File: config.mk
export PLATFORM = ihp-sg13g2
export DESIGN_NAME = scc_mem_stage_flat
export DESIGN_NICKNAME = d
export VERILOG_FILES = /design/src/rtl/scc_pkg.sv /design/src/rtl/scc_mem_stage_if.sv /design/src/rtl/scc_mem_timer.sv /design/src/rtl/scc_mem_stage.sv /design/src/flat_wrapper.sv
export SDC_FILE = /design/constraint.sdc
export NUM_CORES = 1
export LEC_CHECK = 0
export BUFFER_PORTS_ARGS = -buffer_cell sg13g2_buf_2
export CORE_MARGIN = 20
export CORE_UTILIZATION = 31
export CTS_CLUSTER_DIAMETER = 60
export CTS_CLUSTER_SIZE = 8
export DETAILED_ROUTE_END_ITERATION = 10
export GPL_ROUTABILITY_DRIVEN = 1
export GPL_TIMING_DRIVEN = 0
export PLACE_DENSITY_LB_ADDON = 0.12
export SKIP_CTS_REPAIR_TIMING = 1
export SYNTH_ARGS = -nofsm -noshare
export SYNTH_HDL_FRONTEND = slang
export SYNTH_SLANG_ARGS = --single-unit
export TNS_END_PERCENT = 50
File: constraint.sdc
create_clock -name clk -period 1.6 [get_ports clk]
set_input_delay 0.08 -clock clk [delete_from_list [all_inputs] [get_ports clk]]
set_output_delay 0.08 -clock clk [all_outputs]
set_load 0.02 [all_outputs]
File: src/rtl/scc_pkg.sv
// rtl/scc_pkg.sv - shared widths, state encoding and flag indices for the SCC memory stage
package scc_pkg;

  localparam int DATA_W = 16;
  localparam int REG_W  = 3;

  localparam int FLAG_N = 3;
  localparam int FLAG_Z = 2;
  localparam int FLAG_C = 1;
  localparam int FLAG_V = 0;

  typedef enum logic {
    IDLE   = 1'b0,
    ACCESS = 1'b1
  } mem_state_t;

endpackage

File: src/rtl/scc_mem_stage_if.sv
// rtl/scc_mem_stage_if.sv - Execute, data-memory and Write-Back signals of the memory stage
interface scc_mem_stage_if;
  import scc_pkg::*;

  logic              ex_valid;
  logic              ex_ready;
  logic              ex_is_load;
  logic              ex_is_store;
  logic [DATA_W-1:0] ex_result;
  logic [DATA_W-1:0] ex_store_data;
  logic [REG_W-1:0]  ex_dest_reg;
  logic              ex_wr_en;
  logic [3:0]        ex_flags;

  logic              dmem_req;
  logic              dmem_we;
  logic [DATA_W-1:0] dmem_addr;
  logic [DATA_W-1:0] dmem_wdata;
  logic              dmem_ack;
  logic [DATA_W-1:0] dmem_rdata;

  logic              wb_valid;
  logic              wb_wr_en;
  logic [REG_W-1:0]  wb_dest_reg;
  logic [DATA_W-1:0] wb_data;
  logic [3:0]        wb_flags;
  logic              mem_fault;

  modport master (
    output ex_valid, ex_is_load, ex_is_store, ex_result, ex_store_data,
           ex_dest_reg, ex_wr_en, ex_flags, dmem_ack, dmem_rdata,
    input  ex_ready, dmem_req, dmem_we, dmem_addr, dmem_wdata,
           wb_valid, wb_wr_en, wb_dest_reg, wb_data, wb_flags, mem_fault
  );

  modport slave (
    input  ex_valid, ex_is_load, ex_is_store, ex_result, ex_store_data,
           ex_dest_reg, ex_wr_en, ex_flags, dmem_ack, dmem_rdata,
    output ex_ready, dmem_req, dmem_we, dmem_addr, dmem_wdata,
           wb_valid, wb_wr_en, wb_dest_reg, wb_data, wb_flags, mem_fault
  );

endinterface

File: src/rtl/scc_mem_timer.sv
// rtl/scc_mem_timer.sv - access timeout counter; expire flags the last permitted wait cycle
module scc_mem_timer #(
  parameter int TIMEOUT = 15
) (
  input  logic clk,
  input  logic rst_n,
  input  logic clear,
  input  logic enable,
  output logic expire
);

  logic [7:0] count_q;

  always_ff @(posedge clk or negedge rst_n) begin
    if (!rst_n) begin
      count_q <= 8'd0;
    end else if (clear) begin
      count_q <= 8'd0;
    end else if (enable) begin
      count_q <= count_q + 8'd1;
    end
  end

  assign expire = (count_q == 8'(TIMEOUT - 1));

endmodule

File: src/rtl/scc_mem_stage.sv
// rtl/scc_mem_stage.sv - memory stage: passes ALU results through, performs loads/stores
// with a request/ack handshake and a bounded wait, and registers the Write-Back result.
module scc_mem_stage
  import scc_pkg::*;
#(
  parameter int TIMEOUT = 15
) (
  input  logic            clk,
  input  logic            rst_n,
  scc_mem_stage_if.slave  bus
);

  mem_state_t        state_q, state_d;
  logic [DATA_W-1:0] addr_q, wdata_q;
  logic              we_q, wr_en_q;
  logic [REG_W-1:0]  dest_q;
  logic [3:0]        flags_q;

  logic              wb_valid_q, wb_valid_d;
  logic              wb_wr_en_q, wb_wr_en_d;
  logic              mem_fault_q, mem_fault_d;
  logic [REG_W-1:0]  wb_dest_q, wb_dest_d;
  logic [DATA_W-1:0] wb_data_q, wb_data_d;
  logic [3:0]        wb_flags_q, wb_flags_d;

  logic accept, is_mem, expire, in_access;

  assign in_access = (state_q == ACCESS);
  assign accept    = bus.ex_valid && !in_access;
  assign is_mem    = bus.ex_is_load || bus.ex_is_store;

  scc_mem_timer #(.TIMEOUT(TIMEOUT)) u_timer (
    .clk    (clk),
    .rst_n  (rst_n),
    .clear  (accept && is_mem),
    .enable (in_access && !bus.dmem_ack),
    .expire (expire)
  );

  always_ff @(posedge clk or negedge rst_n) begin
    if (!rst_n) begin
      state_q <= IDLE;
    end else begin
      state_q <= state_d;
    end
  end

  always_comb begin
    state_d = state_q;
    case (state_q)
      IDLE:    if (accept && is_mem) state_d = ACCESS;
      ACCESS:  if (bus.dmem_ack || expire) state_d = IDLE;
      default: state_d = IDLE;
    endcase
  end

  // Ack is tested before expire so a completion on the timeout edge retires normally.
  always_comb begin
    wb_valid_d  = 1'b0;
    wb_wr_en_d  = 1'b0;
    mem_fault_d = 1'b0;
    wb_dest_d   = wb_dest_q;
    wb_data_d   = wb_data_q;
    wb_flags_d  = wb_flags_q;
    case (state_q)
      IDLE: begin
        if (accept && !is_mem) begin
          wb_valid_d = 1'b1;
          wb_wr_en_d = bus.ex_wr_en;
          wb_dest_d  = bus.ex_dest_reg;
          wb_data_d  = bus.ex_result;
          wb_flags_d = bus.ex_flags;
        end
      end
      ACCESS: begin
        if (bus.dmem_ack) begin
          wb_valid_d = 1'b1;
          wb_wr_en_d = wr_en_q && !we_q;
          wb_dest_d  = dest_q;
          wb_data_d  = we_q ? addr_q : bus.dmem_rdata;
          wb_flags_d = flags_q;
        end else if (expire) begin
          wb_valid_d  = 1'b1;
          mem_fault_d = 1'b1;
          wb_dest_d   = dest_q;
          wb_flags_d  = flags_q;
        end
      end
      default: ;
    endcase
  end

  always_ff @(posedge clk or negedge rst_n) begin
    if (!rst_n) begin
      addr_q      <= '0;
      wdata_q     <= '0;
      we_q        <= 1'b0;
      wr_en_q     <= 1'b0;
      dest_q      <= '0;
      flags_q     <= '0;
      wb_valid_q  <= 1'b0;
      wb_wr_en_q  <= 1'b0;
      mem_fault_q <= 1'b0;
      wb_dest_q   <= '0;
      wb_data_q   <= '0;
      wb_flags_q  <= '0;
    end else begin
      if (accept && is_mem) begin
        addr_q  <= bus.ex_result;
        wdata_q <= bus.ex_store_data;
        we_q    <= bus.ex_is_store && !bus.ex_is_load;
        wr_en_q <= bus.ex_wr_en;
        dest_q  <= bus.ex_dest_reg;
        flags_q <= bus.ex_flags;
      end
      wb_valid_q  <= wb_valid_d;
      wb_wr_en_q  <= wb_wr_en_d;
      mem_fault_q <= mem_fault_d;
      wb_dest_q   <= wb_dest_d;
      wb_data_q   <= wb_data_d;
      wb_flags_q  <= wb_flags_d;
    end
  end

  assign bus.ex_ready    = !in_access;
  assign bus.dmem_req    = in_access;
  assign bus.dmem_we     = in_access && we_q;
  assign bus.dmem_addr   = addr_q;
  assign bus.dmem_wdata  = wdata_q;
  assign bus.wb_valid    = wb_valid_q;
  assign bus.wb_wr_en    = wb_wr_en_q;
  assign bus.wb_dest_reg = wb_dest_q;
  assign bus.wb_data     = wb_data_q;
  assign bus.wb_flags    = wb_flags_q;
  assign bus.mem_fault   = mem_fault_q;

endmodule
File: src/flat_wrapper.sv
// flat-port wrapper written by rule: the top's interface ports become plain ports
module scc_mem_stage_flat import scc_pkg::*;
#(
  parameter int TIMEOUT = 15
)
  (clk, rst_n, bus_ex_valid, bus_ex_is_load, bus_ex_is_store, bus_ex_result, bus_ex_store_data, bus_ex_dest_reg, bus_ex_wr_en, bus_ex_flags, bus_dmem_ack, bus_dmem_rdata, bus_ex_ready, bus_dmem_req, bus_dmem_we, bus_dmem_addr, bus_dmem_wdata, bus_wb_valid, bus_wb_wr_en, bus_wb_dest_reg, bus_wb_data, bus_wb_flags, bus_mem_fault);
  scc_mem_stage_if bus_i ();
  input  logic clk;
  input  logic rst_n;
  input wire logic [$bits(bus_i.ex_valid)-1:0] bus_ex_valid;
  input wire logic [$bits(bus_i.ex_is_load)-1:0] bus_ex_is_load;
  input wire logic [$bits(bus_i.ex_is_store)-1:0] bus_ex_is_store;
  input wire logic [$bits(bus_i.ex_result)-1:0] bus_ex_result;
  input wire logic [$bits(bus_i.ex_store_data)-1:0] bus_ex_store_data;
  input wire logic [$bits(bus_i.ex_dest_reg)-1:0] bus_ex_dest_reg;
  input wire logic [$bits(bus_i.ex_wr_en)-1:0] bus_ex_wr_en;
  input wire logic [$bits(bus_i.ex_flags)-1:0] bus_ex_flags;
  input wire logic [$bits(bus_i.dmem_ack)-1:0] bus_dmem_ack;
  input wire logic [$bits(bus_i.dmem_rdata)-1:0] bus_dmem_rdata;
  output wire logic [$bits(bus_i.ex_ready)-1:0] bus_ex_ready;
  output wire logic [$bits(bus_i.dmem_req)-1:0] bus_dmem_req;
  output wire logic [$bits(bus_i.dmem_we)-1:0] bus_dmem_we;
  output wire logic [$bits(bus_i.dmem_addr)-1:0] bus_dmem_addr;
  output wire logic [$bits(bus_i.dmem_wdata)-1:0] bus_dmem_wdata;
  output wire logic [$bits(bus_i.wb_valid)-1:0] bus_wb_valid;
  output wire logic [$bits(bus_i.wb_wr_en)-1:0] bus_wb_wr_en;
  output wire logic [$bits(bus_i.wb_dest_reg)-1:0] bus_wb_dest_reg;
  output wire logic [$bits(bus_i.wb_data)-1:0] bus_wb_data;
  output wire logic [$bits(bus_i.wb_flags)-1:0] bus_wb_flags;
  output wire logic [$bits(bus_i.mem_fault)-1:0] bus_mem_fault;
  assign bus_i.ex_valid = bus_ex_valid;
  assign bus_i.ex_is_load = bus_ex_is_load;
  assign bus_i.ex_is_store = bus_ex_is_store;
  assign bus_i.ex_result = bus_ex_result;
  assign bus_i.ex_store_data = bus_ex_store_data;
  assign bus_i.ex_dest_reg = bus_ex_dest_reg;
  assign bus_i.ex_wr_en = bus_ex_wr_en;
  assign bus_i.ex_flags = bus_ex_flags;
  assign bus_i.dmem_ack = bus_dmem_ack;
  assign bus_i.dmem_rdata = bus_dmem_rdata;
  assign bus_ex_ready = bus_i.ex_ready;
  assign bus_dmem_req = bus_i.dmem_req;
  assign bus_dmem_we = bus_i.dmem_we;
  assign bus_dmem_addr = bus_i.dmem_addr;
  assign bus_dmem_wdata = bus_i.dmem_wdata;
  assign bus_wb_valid = bus_i.wb_valid;
  assign bus_wb_wr_en = bus_i.wb_wr_en;
  assign bus_wb_dest_reg = bus_i.wb_dest_reg;
  assign bus_wb_data = bus_i.wb_data;
  assign bus_wb_flags = bus_i.wb_flags;
  assign bus_mem_fault = bus_i.mem_fault;
  scc_mem_stage #(.TIMEOUT(TIMEOUT)) u_core (.clk(clk), .rst_n(rst_n), .bus(bus_i));
endmodule
==> results of run 1 <==
-- synth_stat cells --
cell type | number | share of area
nand3b_1 | 2 | 0.0040
mux2_1 | 70 | 0.20
and2_1 | 17 | 0.024
buf_1 | 5 | 0.0057
nand2_1 | 4 | 0.0046
inv_1 | 3 | 0.0026
nor4_1 | 2 | 0.0034
a21o_1 | 2 | 0.0040
dfrbpq_1 | 76 | 0.59
nor3_1 | 3 | 0.0043
nor2_1 | 27 | 0.031
nand4_1 | 2 | 0.0034
a22oi_1 | 3 | 0.0051
buf_16 | 3 | 0.021
buf_8 | 4 | 0.015
nand3_1 | 4 | 0.0057
inv_2 | 1 | 0.0011
xnor2_1 | 4 | 0.0091
buf_4 | 3 | 0.0069
buf_2 | 2 | 0.0029
nor2b_2 | 4 | 0.0080
o21ai_1 | 1 | 0.0014
a21oi_1 | 32 | 0.046
xor2_1 | 2 | 0.0046
-- power by group through the flow --
stage                     sequential [mW]  clock (mW)  combinational [mW]
after floorplan                      3.65           0               0.591
final                                3.41        2.14                1.50
after global routing                 3.46        2.27                1.63
after global placement               3.43           0                1.42
after CTS                            3.42        2.19                1.47
after detailed placement             3.43           0                1.46
-- cell families after synthesis --
kind of cell           after synthesis  share of synthesized area
flip-flops                          76                     0.5861
AO/OA/AOI/OAI                       38                    0.05625
AND/OR/NAND/NOR                     65                    0.08855
multiplexers                        70                     0.1999
XOR/XNOR                             6                    0.01371
buffers and inverters               21                    0.05541
-- metal layers --
metal / global-route usage / wire length (um)
Metal2: 0.1514 / 8334
Metal4: 0 / 143
Metal5: 0 / 0
Metal3: 0.1062 / 7351
-- final timing paths --
path / startpoint / endpoint / slack [ns] / cells after the start
max: u_core.bus.dmem_req / u_core.bus.wb_data[8] / 0.11 / 9
min: bus_ex_is_store / u_core.we_q / 0.02 / 3
max reg2reg: u_core.bus.dmem_req / u_core.bus.wb_data[8] / 0.11 / 9
min reg2reg: u_core.wr_en_q / u_core.bus.wb_wr_en / 0.31 / 2
max in group asynchronous: rst_n / u_core.dest_q[1] / 0.93 / 4
min in group asynchronous: rst_n / u_core.u_timer.count_q[6] / 0.10 / 2
-- critical path: cells and delay by family (launching register included) --
family,cells,cell delay (ns)
multiplexers,1,0.22
flip-flops,1,0.22
buffers and inverters,6,0.78
AND/OR/NAND/NOR,1,0.07
AO/OA/AOI/OAI,1,0.08
-- final cells by class --
type | count | area [um2]
fillers | 1166 | 10790
flip-flops and latches | 76 | 3723
multi-input cells | 179 | 2277
repair buffers | 194 | 2029
clock buffers | 17 | 749.3
plain buffers | 17 | 328.4
inverters | 4 | 23.59
clock inverters | 4 | 21.77
-- per-stage QoR --
| step | setup slack, ns | cell area (um2) | std cells | hold slack [ns] | TNS (ns) |
|---|---|---|---|---|---|
| floorplan | 0.5527 | 6352 | 276 | 0.1381 | 0 |
| global placement | 0.2274 | 7459 | 398 | 0.2650 | 0 |
| detailed placement | -0.3230 | 7655 | 425 | 0.2616 | -1.995 |
| CTS | -0.3106 | 8426 | 446 | -0.04598 | -1.936 |
| global route | -0.001368 | 9152 | 491 | 0.02290 | -0.001368 |
| finish | 0.1053 | 9152 | 491 | 0.01958 | 0 |
==> results.txt, run 1 <==
The die is 183.1 um wide. The combinational fraction of design power came out at 0.213. The static leakage came out at 751.3 nW. The final weighted congestion in routability-driven placement is 0.5435. The area growth from synthesis to final layout is 44.07%. Summing internal, switching and leakage power gives 7.056 mW. VDD sags by at most 0.006959 V.

Measured along the y axis, the die boundary spans 183.1 um. The top-level I/O count is 123. Of the total power, the clock network draws 0.304.

Walking the worst path, the cells encountered are buf_16 -> buf_2 -> nor2b_2 -> buf_1 -> a22oi_1 -> buf_4 -> buf_4 -> buf_1 -> mux2_1. The number of antenna violations at the first check in global routing is 0. TritonCTS built the clock tree. The detailed-router iteration count before antenna repair is 4.

The first global-routing pass estimated 22500 um of wire. The number of placement rows is 37. The core area is 19940 um2. The checks that failed: fanout limit. The final hold violation count came to 0.

In this run the tool buffered the top-level ports with 122 buffer cells. The sequential fraction of the synthesis area came out at 0.5861. The synthesized area is 6352 um2. Synthesis inferred 76 register bits. The largest net degree at the start of global routing is 17. Dividing the detail-routed wire length by the instance count gives 32.24 um. STA puts the critical path data arrival time at 1.67 ns. The clock tree synthesis step divided the H-tree into 4 levels. The Yosys warning count is 1. Using the TritonRoute via totals, the vias-per-cell ratio works out to 5.430. The period utilization came out at 0.9342. The max-fanout violation count came to 1. The largest buffer count on any clock path came out at 2.

The data required time at the worst endpoint came out at 1.77 ns. The run finished, with violations left. The total die area is 33540 um2.

The final max-slew violation count came out at 0. Synthesis instantiated 24 different standard cells from the library. The tree is rooted in a buf_8.

The clock period could shrink to 1.495 ns. The slowest stage of the critical path is the buf_1 cell. The worst slew margin relative to its limit came out at 0.8787.

In the final layout, the share of cells above drive strength 1 is 0.3259. The worst setup path category is reg -> reg. The maximum clock frequency came out at 669.0 MHz. The wire length reported by the detailed router came out at 15830 um.

The number of antenna diodes came out at 0. In the layout the commonest cells are 126 x buf_2, 76 x dfrbpq_1, 70 x mux2_1, 42 x dlygate4sd3_1, 32 x a21oi_1. The detailed router's first-iteration violation count is 63. The post-route antenna net violation count is 0. After legalization and detailed placement, the total HPWL measured 12230 um.

The post-synthesis net count came out at 338. The analysis attributes to net switching a power of 1.557 mW. STA classifies the critical path endpoint as a register. Between clock sinks in the finished design, the worst skew comes to 0.01602 ns.

The clock edge transition at the registers on the reported setup and hold paths came out at 0.03 ns. The share of total power dissipated in sequential elements is 0.483. The final route contains 2666 vias. The proportion of total power due to net switching is 0.2207.

The startpoint kind of the worst setup timing path is a register. The cell count after synthesis came out at 276. The average instance area after synthesis came out at 23.02 um2. The maximum single-stage delay on the critical path is 0.23 ns. The starting density of the core came out at 0.3186. The global route total overflow came out at 0. The layout net count came out at 551.

Leaving out fill and tap cells, the most frequent cell in the layout is buf_2. The clock net in this run drives a total of 76 sinks. The actual slew at the worst max-slew pin is 0.3042 ns.

The number of buffers added by the clock tree synthesis step came out at 17. Tap insertion was completed with 0 tapcells. The final core area utilization is 0.4590. The max-cap violation count is 0. The overall global routing resource usage came out at 0.06317.

The internal portion of the total power is 5.498 mW. The clock latency of the later-clocked register in the worst-skew pair came out at 0.30 ns. In this run the worst hold path is classified as in -> reg. The maximum fanout along the worst path is 8. The number of global-route vias before repair is 2880.

The DRC violation count after routing is 0. The total power per unit cell area is 771.0 nW/um2. The total setup violations reported at the end of the flow is 0.
No activity file was read; power rests on OpenSTA's default activity.
==> run 2, diff against run 1 <==
CELL_PAD_IN_SITES_DETAIL_PLACEMENT = 1   (was default)
CELL_PAD_IN_SITES_GLOBAL_PLACEMENT = 1   (was default)
SYNTH_HIERARCHICAL = 1   (was default)
==> run 2 against run 1 <==
  * The flow still finishes with violations (fanout limit)
  * Maximum frequency decreased by 0.43%
  * Area after synthesis increased by 3.9%
  * Register-to-register slack is essentially flat
  * Clock skew decreased by 0.011 ns
  * First-iteration DRC count increased by 90%
  * Global-route usage is 0.63 points higher
  * Critical path type unchanged
  * Largest power group unchanged
  * Highest routed layer is now Metal5
==> results.txt, run 2 <==
The number of antenna diodes came out at 0 (unchanged). The post-route antenna net violation count is 0 (unchanged). Series of cell instances along the critical path: buf_4 -> buf_4 -> buf_2 -> buf_2 -> nor2b_2 -> nand3_1 -> nor3_2 -> mux2_1 (was buf_16 -> buf_2 -> nor2b_2 -> buf_1 -> a22oi_1 -> buf_4 -> buf_4 -> buf_1 -> mux2_1).

The number of global-route vias before repair came out at 3280 (was 2880). The average wire length per cell after detail routing was 34.54 um (was 32.24 um). The shortest period the worst path allows came out at 1.501 ns (was 1.495 ns). The chip height came to 185.9 um (was 183.1 um). The path category of the worst min-delay check is in -> reg (unchanged). The data required time at the worst endpoint came out at 1.77 ns (about the same).

The Yosys warning count came out at 5 (was 1). The clock edge transition at the registers on the reported setup and hold paths is 0.03 ns (about the same). The quantity of I/O buffers inserted on ports came out at 121 (was 122). The overall global routing resource usage was 0.06950 (was 0.06317). The simple-gate share of the synthesized area is 0.1493 (was 0.08855). The total power per unit cell area came out at 739.8 nW/um2 (was 771.0 nW/um2). The number of tap cells added at floorplan came to 0 (unchanged). The clock root buffer master is buf_8 (unchanged). The post-synthesis net count is 377 (was 338). The post-route worst hold slack was 0.008249 ns (was 0.01958 ns). The final instance area is 9426 um2 (was 9152 um2). The number of antenna violations at the first check in global routing is 0 (unchanged). The global route total overflow was 0 (unchanged). The proportion of total power due to net switching is 0.2256 (was 0.2207). The max-fanout violation count is 1 (unchanged). The period utilization was 0.9383 (was 0.9342). The depth of the CTS H-tree is 4 (unchanged). The compound-gate portion of the synthesized area is 0.07233 (was 0.05625). The internal power component came to 5.399 mW (was 5.498 mW). The total half-perimeter wirelength after legalization and detailed placement came out at 13770 um (was 12230 um). Cells taking the most area after synthesis: dfrbpq_1 56%, mux2_1 15%, or3_1 3.7%, a221oi_1 3.5%, and3_1 3.1% (was dfrbpq_1 59%, mux2_1 20%, a21oi_1 4.6%, nor2_1 3.1%, and2_1 2.4%).

The buffer and inverter count on the worst path came out at 4 (was 6). The total length of routed Metal4 wires is 169 um (was 143 um). The share of cells above drive strength 1 is 0.3004 (was 0.3259). The number of filler cells placed in the layout is 1318 (was 1166).

The final hold violation count came to 0 (unchanged). The placed cell area came out at 7934 um2 (was 7655 um2). The cell count after synthesis came out at 315 (was 276). The starting density of the core is 0.3243 (was 0.3186). The most common cell after layout, fill and taps aside was buf_2 (unchanged). The top-level I/O count is 123 (unchanged). The largest net degree at the start of global routing came to 17 (unchanged). The largest voltage drop on the vdd net is 0.008731 V (was 0.006959 V). The kind of cell adding the most delay to the critical path is buffers and inverters (unchanged). The clock latency of the later-clocked register in the worst-skew pair came to 0.29 ns (was 0.30 ns). The via total after detailed routing is 3139 (was 2666). The number of sinks handled by clock tree synthesis came out at 76 (unchanged). The detailed router's first-iteration violation count is 120 (was 63). The maximum single-stage delay on the critical path came out at 0.21 ns (was 0.23 ns). The mux cell area share after synthesis came out at 0.1513 (was 0.1999). The core area is 20340 um2 (was 19940 um2).

Most instantiated cells after synthesis: 76 x dfrbpq_1, 55 x mux2_1, 21 x a21oi_1, 20 x nand2b_1 (was 76 x dfrbpq_1, 70 x mux2_1, 32 x a21oi_1, 27 x nor2_1, 17 x and2_1). The detail-routed via count per cell was 5.856 (was 5.430). The detailed-router iteration count before antenna repair came out at 4 (unchanged). The final clock skew is 0.004698 ns (was 0.01602 ns).

The total setup violations reported at the end of the flow is 0 (unchanged). The final max-slew violation count came out at 0 (unchanged). The worst setup path category is reg -> reg (unchanged). The number of flip-flops and latches in the synthesized netlist was 76 (unchanged).

The synthesized area came out at 6597 um2 (was 6352 um2). The signal arrival time at the worst endpoint came to 1.67 ns (about the same). The maximum clock frequency came out at 666.1 MHz (was 669.0 MHz). The clock tree from TritonCTS is done (unchanged). The final core area utilization came out at 0.4634 (was 0.4590). The static leakage came out at 717.8 nW (was 751.3 nW). Most frequent cells in the layout: 132 x buf_2, 76 x dfrbpq_1, 55 x mux2_1, 43 x buf_1, 41 x dlygate4sd3_1 (was 126 x buf_2, 76 x dfrbpq_1, 70 x mux2_1, 42 x dlygate4sd3_1, 32 x a21oi_1).

The count of distinct cell types in the synthesized netlist came to 27 (was 24). The area taken by flip-flops and latches is 3723 um2 (unchanged). The fraction of synthesized cell area in xor and xnor cells came out at 0.008801 (was 0.01371). The critical path endpoint category is a register (unchanged). The average instance area after synthesis came out at 20.94 um2 (was 23.02 um2). The maximum fanout along the worst path came to 8 (unchanged). The actual slew at the worst max-slew pin came out at 0.2870 ns (was 0.3042 ns). The DRC violation count after routing is 0 (unchanged). The part of the total power dissipated in the clock network is 0.309 (was 0.304). The total die area came out at 34550 um2 (was 33540 um2). The routed length on Metal2 came out at 9941 um (was 8334 um). The final weighted congestion in routability-driven placement came out at 0.5364 (was 0.5435). The leading cell type by number of instances after synthesis is dfrbpq_1 (unchanged). Run status: complete, but fails checks (unchanged). The layout net count is 596 (was 551). The largest buffer count on any clock path is 2 (unchanged). The number of placement rows is 37 (unchanged). Violations in the final reports: fanout limit (unchanged). The wire length reported by the detailed router is 18510 um (was 15830 um). The power dissipated by switching net loads came to 1.573 mW (was 1.557 mW). The proportion of netlist area held by the largest area contributor came out at 0.5644 (was 0.5861). The wire length of the first global-routing pass came out at 25650 um (was 22500 um).

The flip-flop cell with the highest count after synthesis is dfrbpq_1 (unchanged). The top cell type by total area after synthesis is dfrbpq_1 (unchanged). The worst slew margin relative to its limit is 0.8855 (was 0.8787). The Metal3 wire length is 8383 um (was 7351 um). The part of the total power dissipated in sequential elements came to 0.483 (about the same).

The area growth from synthesis to final layout came out at 42.88% (was 44.07%). The width of the die came out at 185.9 um (was 183.1 um). The sequential fraction of the synthesis area is 0.5644 (was 0.5861). The max-cap violation count was 0 (unchanged). The dominant combinational cell family by area after synthesis is multiplexers (unchanged).

The cell at the slowest stage of the critical path is nor2b_2 (was buf_1). The combinational fraction of design power was 0.208 (was 0.213). The multi-input gate area in the final layout is 2522 um2 (was 2277 um2).

The number of buffers added by the clock tree synthesis step is 17 (unchanged). The startpoint kind of the worst setup timing path is a register (unchanged).
[run 2: cell types whose count changed in the layout (fill, tap and decap cells not counted), moves of 16 or more]
cell | before | now
or3_1 | 0 | 19
nand2b_1 | 0 | 20
and3_1 | 0 | 16
nor2_1 | 27 | 5
a221oi_1 | 0 | 16
[run 2: stage by stage]
stage	cells	worst slack, ns	setup TNS, ns	power, mW
after floorplan	315	0.2791	0	4.139
after global placement	436	0.09182	0	4.726
after detailed placement	469	-0.3474	-1.957	4.788
after CTS	490	-0.3455	-2.075	6.971
after global routing	536	-0.01329	-0.02746	7.258
final	536	0.09878	0	6.973
[run 2: cell families (layout without fill, tap and decap cells)]
| family | count (synthesis) | in the layout |
|---|---|---|
| flops | 76 | 76 |
| xor+xnor | 4 | 4 |
| buf+inv | 40 | 261 |
| simple gates | 97 | 97 |
| compound gates | 43 | 43 |
| mux | 55 | 55 |
[run 2: power by group through the flow]
stage	registers (mW)	clock network (mW)	logic [mW]
after floorplan	3.58	0	0.557
after global placement	3.38	0	1.34
after detailed placement	3.39	0	1.40
after CTS	3.37	2.19	1.41
after global routing	3.41	2.27	1.58
final	3.37	2.15	1.45
[run 2: final timing paths]
| check | startpoint | end | slack [ns] | cells after the start |
|---|---|---|---|---|
| max in group asynchronous | rst_n | u_core/bus.dmem_addr[6] | 0.80 | 4 |
| setup reg to reg | u_core/bus.dmem_req | u_core/u_timer/count_q[7] | 0.1 | 8 |
| hold reg to reg | u_core/wr_en_q | u_core/bus.wb_wr_en | 0.29 | 2 |
| setup / recovery | u_core/bus.dmem_req | u_core/u_timer/count_q[7] | 0.1 | 8 |
| hold / removal | bus_ex_is_store | u_core/we_q | 0.008 | 3 |
| min in group asynchronous | rst_n | u_core/bus.wb_data[9] | 0.20 | 2 |
[run 2: tightest hold or removal path, delay by kind of cell]
family	cells	cell delay, ns
compound gates	2	0.11
buf+inv	1	0.07
[run 2: metal layers]
| layer | track usage | vias up | share of wire |
|---|---|---|---|
| Metal1 | - | 1612 | - |
| Metal2 | 0.1692 | 1489 | 0.54 |
| Metal3 | 0.1147 | 36 | 0.45 |
| Metal4 | 0 | 2 | 0.0091 |
| Metal5 | 0 | - | 0.0010 |
[run 2: area by class of cell]
type / instances / share of cell area
inverter: 17 / 0.009817
timing repair buffer: 200 / 0.2179
clock buffer: 17 / 0.07950
buffer: 23 / 0.02791
multi-input combinational: 199 / 0.2676
clock inverter: 4 / 0.002310
sequential: 76 / 0.3950
==> run 3, diff against run 2 <==
PLACE_DENSITY_LB_ADDON = 0.1   (was 0.12)
clock period = 1.9 ns   (was 1.6 ns; I/O delays follow)
==> run 3 against run 2 <==
  * The flow still finishes with violations (fanout limit)
  * First-iteration DRC count down 24%
  * Sequential cell count unchanged
  * Maximum frequency fell by 10%
  * Sequential share of layout area grew 0.71 points
  * Critical path depth unchanged
  * Die area stayed put
  * Clock-buffer cell count stayed put
  * Final cell count shrank 2.4%
  * Cell area fell by 1.8%
==> results.txt, run 3 (synthesis results as in run 2) <==
The wire length of the first global-routing pass is 25250 um (was 25650 um). The static leakage is 724.3 nW (was 717.8 nW). The part of the total power dissipated in the clock network is 0.310 (was 0.309). The overall global routing resource usage was 0.06878 (was 0.06950). The signal arrival time at the worst endpoint is 1.85 ns (was 1.67 ns). Run status: complete, but fails checks (unchanged). The chip height came out at 185.9 um (unchanged). The power dissipated by switching net loads came out at 1.306 mW (was 1.573 mW). The max-fanout violation count is 1 (unchanged). The number of tap cells added at floorplan is 0 (unchanged). The starting density of the core came out at 0.3243 (unchanged).

The clock edge transition at the registers on the reported setup and hold paths is 0.03 ns (about the same). The proportion of total power due to net switching is 0.2234 (was 0.2256). The final worst-path setup slack is 0.2253 ns (was 0.09878 ns).

Setup repair after global routing left no endpoint under its margin. The number of antenna violations at the first check in global routing came to 0 (unchanged). The DRC violation count after routing is 0 (unchanged). The period utilization came out at 0.8814 (was 0.9383). The clock latency of the later-clocked register in the worst-skew pair came out at 0.30 ns (was 0.29 ns). The buffer and inverter count on the worst path is 4 (unchanged). The part of the total power dissipated in sequential elements is 0.485 (was 0.483). The final clock skew is 0.01645 ns (was 0.004698 ns). Among the stages of the critical path, the cell type that occurs most often is buf_2. The actual slew at the worst max-slew pin came out at 0.3111 ns (was 0.2870 ns). The core area came out at 20340 um2 (unchanged).

The top-level I/O count is 123 (unchanged). The post-route antenna net violation count is 0 (unchanged). The kind of cell adding the most delay to the critical path is buffers and inverters (unchanged). The largest buffer count on any clock path came to 2 (unchanged). The quantity of I/O buffers inserted on ports came out at 121 (unchanged). The shortest period the worst path allows is 1.675 ns (was 1.501 ns). The detailed router's first-iteration violation count was 91 (was 120).

The placement-stage worst setup slack came out at -0.05089 ns (was -0.3474 ns). The width of the die is 185.9 um (unchanged). The worst setup path category is reg -> reg (unchanged).

The combinational fraction of design power came out at 0.205 (was 0.208). The detailed-router iteration count before antenna repair was 4 (unchanged). The number of buffers added by the clock tree synthesis step is 17 (unchanged). The clock tree from TritonCTS is done (unchanged). The global route total overflow was 0 (unchanged). The share of cells above drive strength 1 came out at 0.3040 (was 0.3004). The worst slew margin relative to its limit is 0.8759 (was 0.8855). The total power draw is 5.845 mW (was 6.973 mW).

The cell at the slowest stage of the critical path is nor2b_2 (unchanged). The wire length reported by the detailed router came out at 17770 um (was 18510 um). The maximum single-stage delay on the critical path is 0.27 ns (was 0.21 ns). Series of cell instances along the critical path: buf_4 -> buf_2 -> buf_2 -> buf_1 -> nor2b_2 -> nand3_1 -> nor3_2 -> mux2_1 (was buf_4 -> buf_4 -> buf_2 -> buf_2 -> nor2b_2 -> nand3_1 -> nor3_2 -> mux2_1). The critical path endpoint category is a register (unchanged).

The largest net degree at the start of global routing came out at 17 (unchanged). The internal power component came out at 4.538 mW (was 5.399 mW). The detail-routed via count per cell is 5.772 (was 5.856). The final max-slew violation count is 0 (unchanged). The final hold violation count came out at 0 (unchanged).

The most common cell after layout, fill and taps aside was buf_2 (unchanged). The number of antenna diodes came out at 0 (unchanged). The total power per unit cell area is 631.3 nW/um2 (was 739.8 nW/um2). The number of placement rows was 37 (unchanged). The layout net count came out at 583 (was 596). The number of global-route vias before repair was 3340 (was 3280). The number of sinks handled by clock tree synthesis came out at 76 (unchanged). The startpoint kind of the worst setup timing path is a register (unchanged). The path category of the worst min-delay check is in -> reg (unchanged). The area growth from synthesis to final layout is 40.35% (was 42.88%). The max-cap violation count was 0 (unchanged). The average wire length per cell after detail routing came to 33.97 um (was 34.54 um). The maximum fanout along the worst path is 8 (unchanged). Violations in the final reports: fanout limit (unchanged). The clock root buffer master was buf_8 (unchanged). The total die area came out at 34550 um2 (unchanged). The placed cell area is 7927 um2 (was 7934 um2). The via total after detailed routing came out at 3019 (was 3139). The depth of the CTS H-tree is 4 (unchanged). The total setup violations reported at the end of the flow came to 0 (unchanged). Most frequent cells in the layout: 131 x buf_2, 76 x dfrbpq_1, 55 x mux2_1, 39 x buf_1, 34 x dlygate4sd3_1 (was 132 x buf_2, 76 x dfrbpq_1, 55 x mux2_1, 43 x buf_1, 41 x dlygate4sd3_1).

The final weighted congestion in routability-driven placement came out at 0.5417 (was 0.5364). The internal reg-to-reg setup slack was 0.23 ns (was 0.1 ns). The data required time at the worst endpoint is 2.07 ns (was 1.77 ns). The largest voltage drop on the vdd net is 0.01169 V (was 0.008731 V). The setup TNS came to 0 ns (unchanged).

The final instance area came out at 9259 um2 (was 9426 um2). The total half-perimeter wirelength after legalization and detailed placement was 13720 um (was 13770 um). The maximum clock frequency is 597.1 MHz (was 666.1 MHz).
==> run 3: cell count changes in the layout (fill, tap and decap cells not counted) <==
cell / before / now
buf_1: 43 / 39
dlygate4sd3_1: 41 / 34
buf_4: 3 / 2
buf_2: 132 / 131
==> run 3: layer usage <==
layer | up-vias | routed length, um | GRT usage
Metal1 | 1584 | - | -
Metal2 | 1415 | 9337 | 0.1643
Metal3 | 20 | 8219 | 0.1141
Metal4 | 0 | 210 | 0.002226
Metal5 | - | 0 | 0
==> run 3: power groups by stage <==
stage / registers (mW) / logic [mW] / clock network (mW)
floorplan: 3.02 / 0.469 / 0
global placement: 2.85 / 1.13 / 0
detailed placement: 2.86 / 1.17 / 0
CTS: 2.84 / 1.18 / 1.83
global route: 2.87 / 1.31 / 1.91
finish: 2.84 / 1.20 / 1.81
==> run 3: cell type report <==
| cell class | instances | area (um2) |
|---|---|---|
| Fill cell | 1333 | 11080 |
| Timing Repair Buffer | 187 | 1887 |
| Multi-Input combinational cell | 199 | 2522 |
| Clock inverter | 4 | 21.77 |
| Inverter | 17 | 92.53 |
| Sequential cell | 76 | 3723 |
| Buffer | 23 | 263.1 |
| Clock buffer | 17 | 749.3 |
==> run 3: through the flow <==
stage,cells,utilization,hold WS [ns]
floorplan,315,-,0.1670
global placement,436,0.3783,0.2522
detailed placement,468,0.3897,0.2527
CTS,489,0.4276,-0.06057
global route,523,0.4552,0.005732
finish,523,0.4552,0.007546
==> run 3: worst paths after layout <==
| check | startpoint | end | cells after the start |
|---|---|---|---|
| worst max-delay path | u_core/bus.dmem_req | u_core/u_timer/count_q[7] | 8 |
| worst min-delay path | bus_ex_result[1] | u_core/bus.dmem_addr[1] | 2 |
| worst max register to register | u_core/bus.dmem_req | u_core/u_timer/count_q[7] | 8 |
| worst min register to register | u_core/wr_en_q | u_core/bus.wb_wr_en | 2 |
| max in group asynchronous | rst_n | u_core/bus.dmem_wdata[9] | 4 |
| min in group asynchronous | rst_n | u_core/u_timer/count_q[7] | 2 |
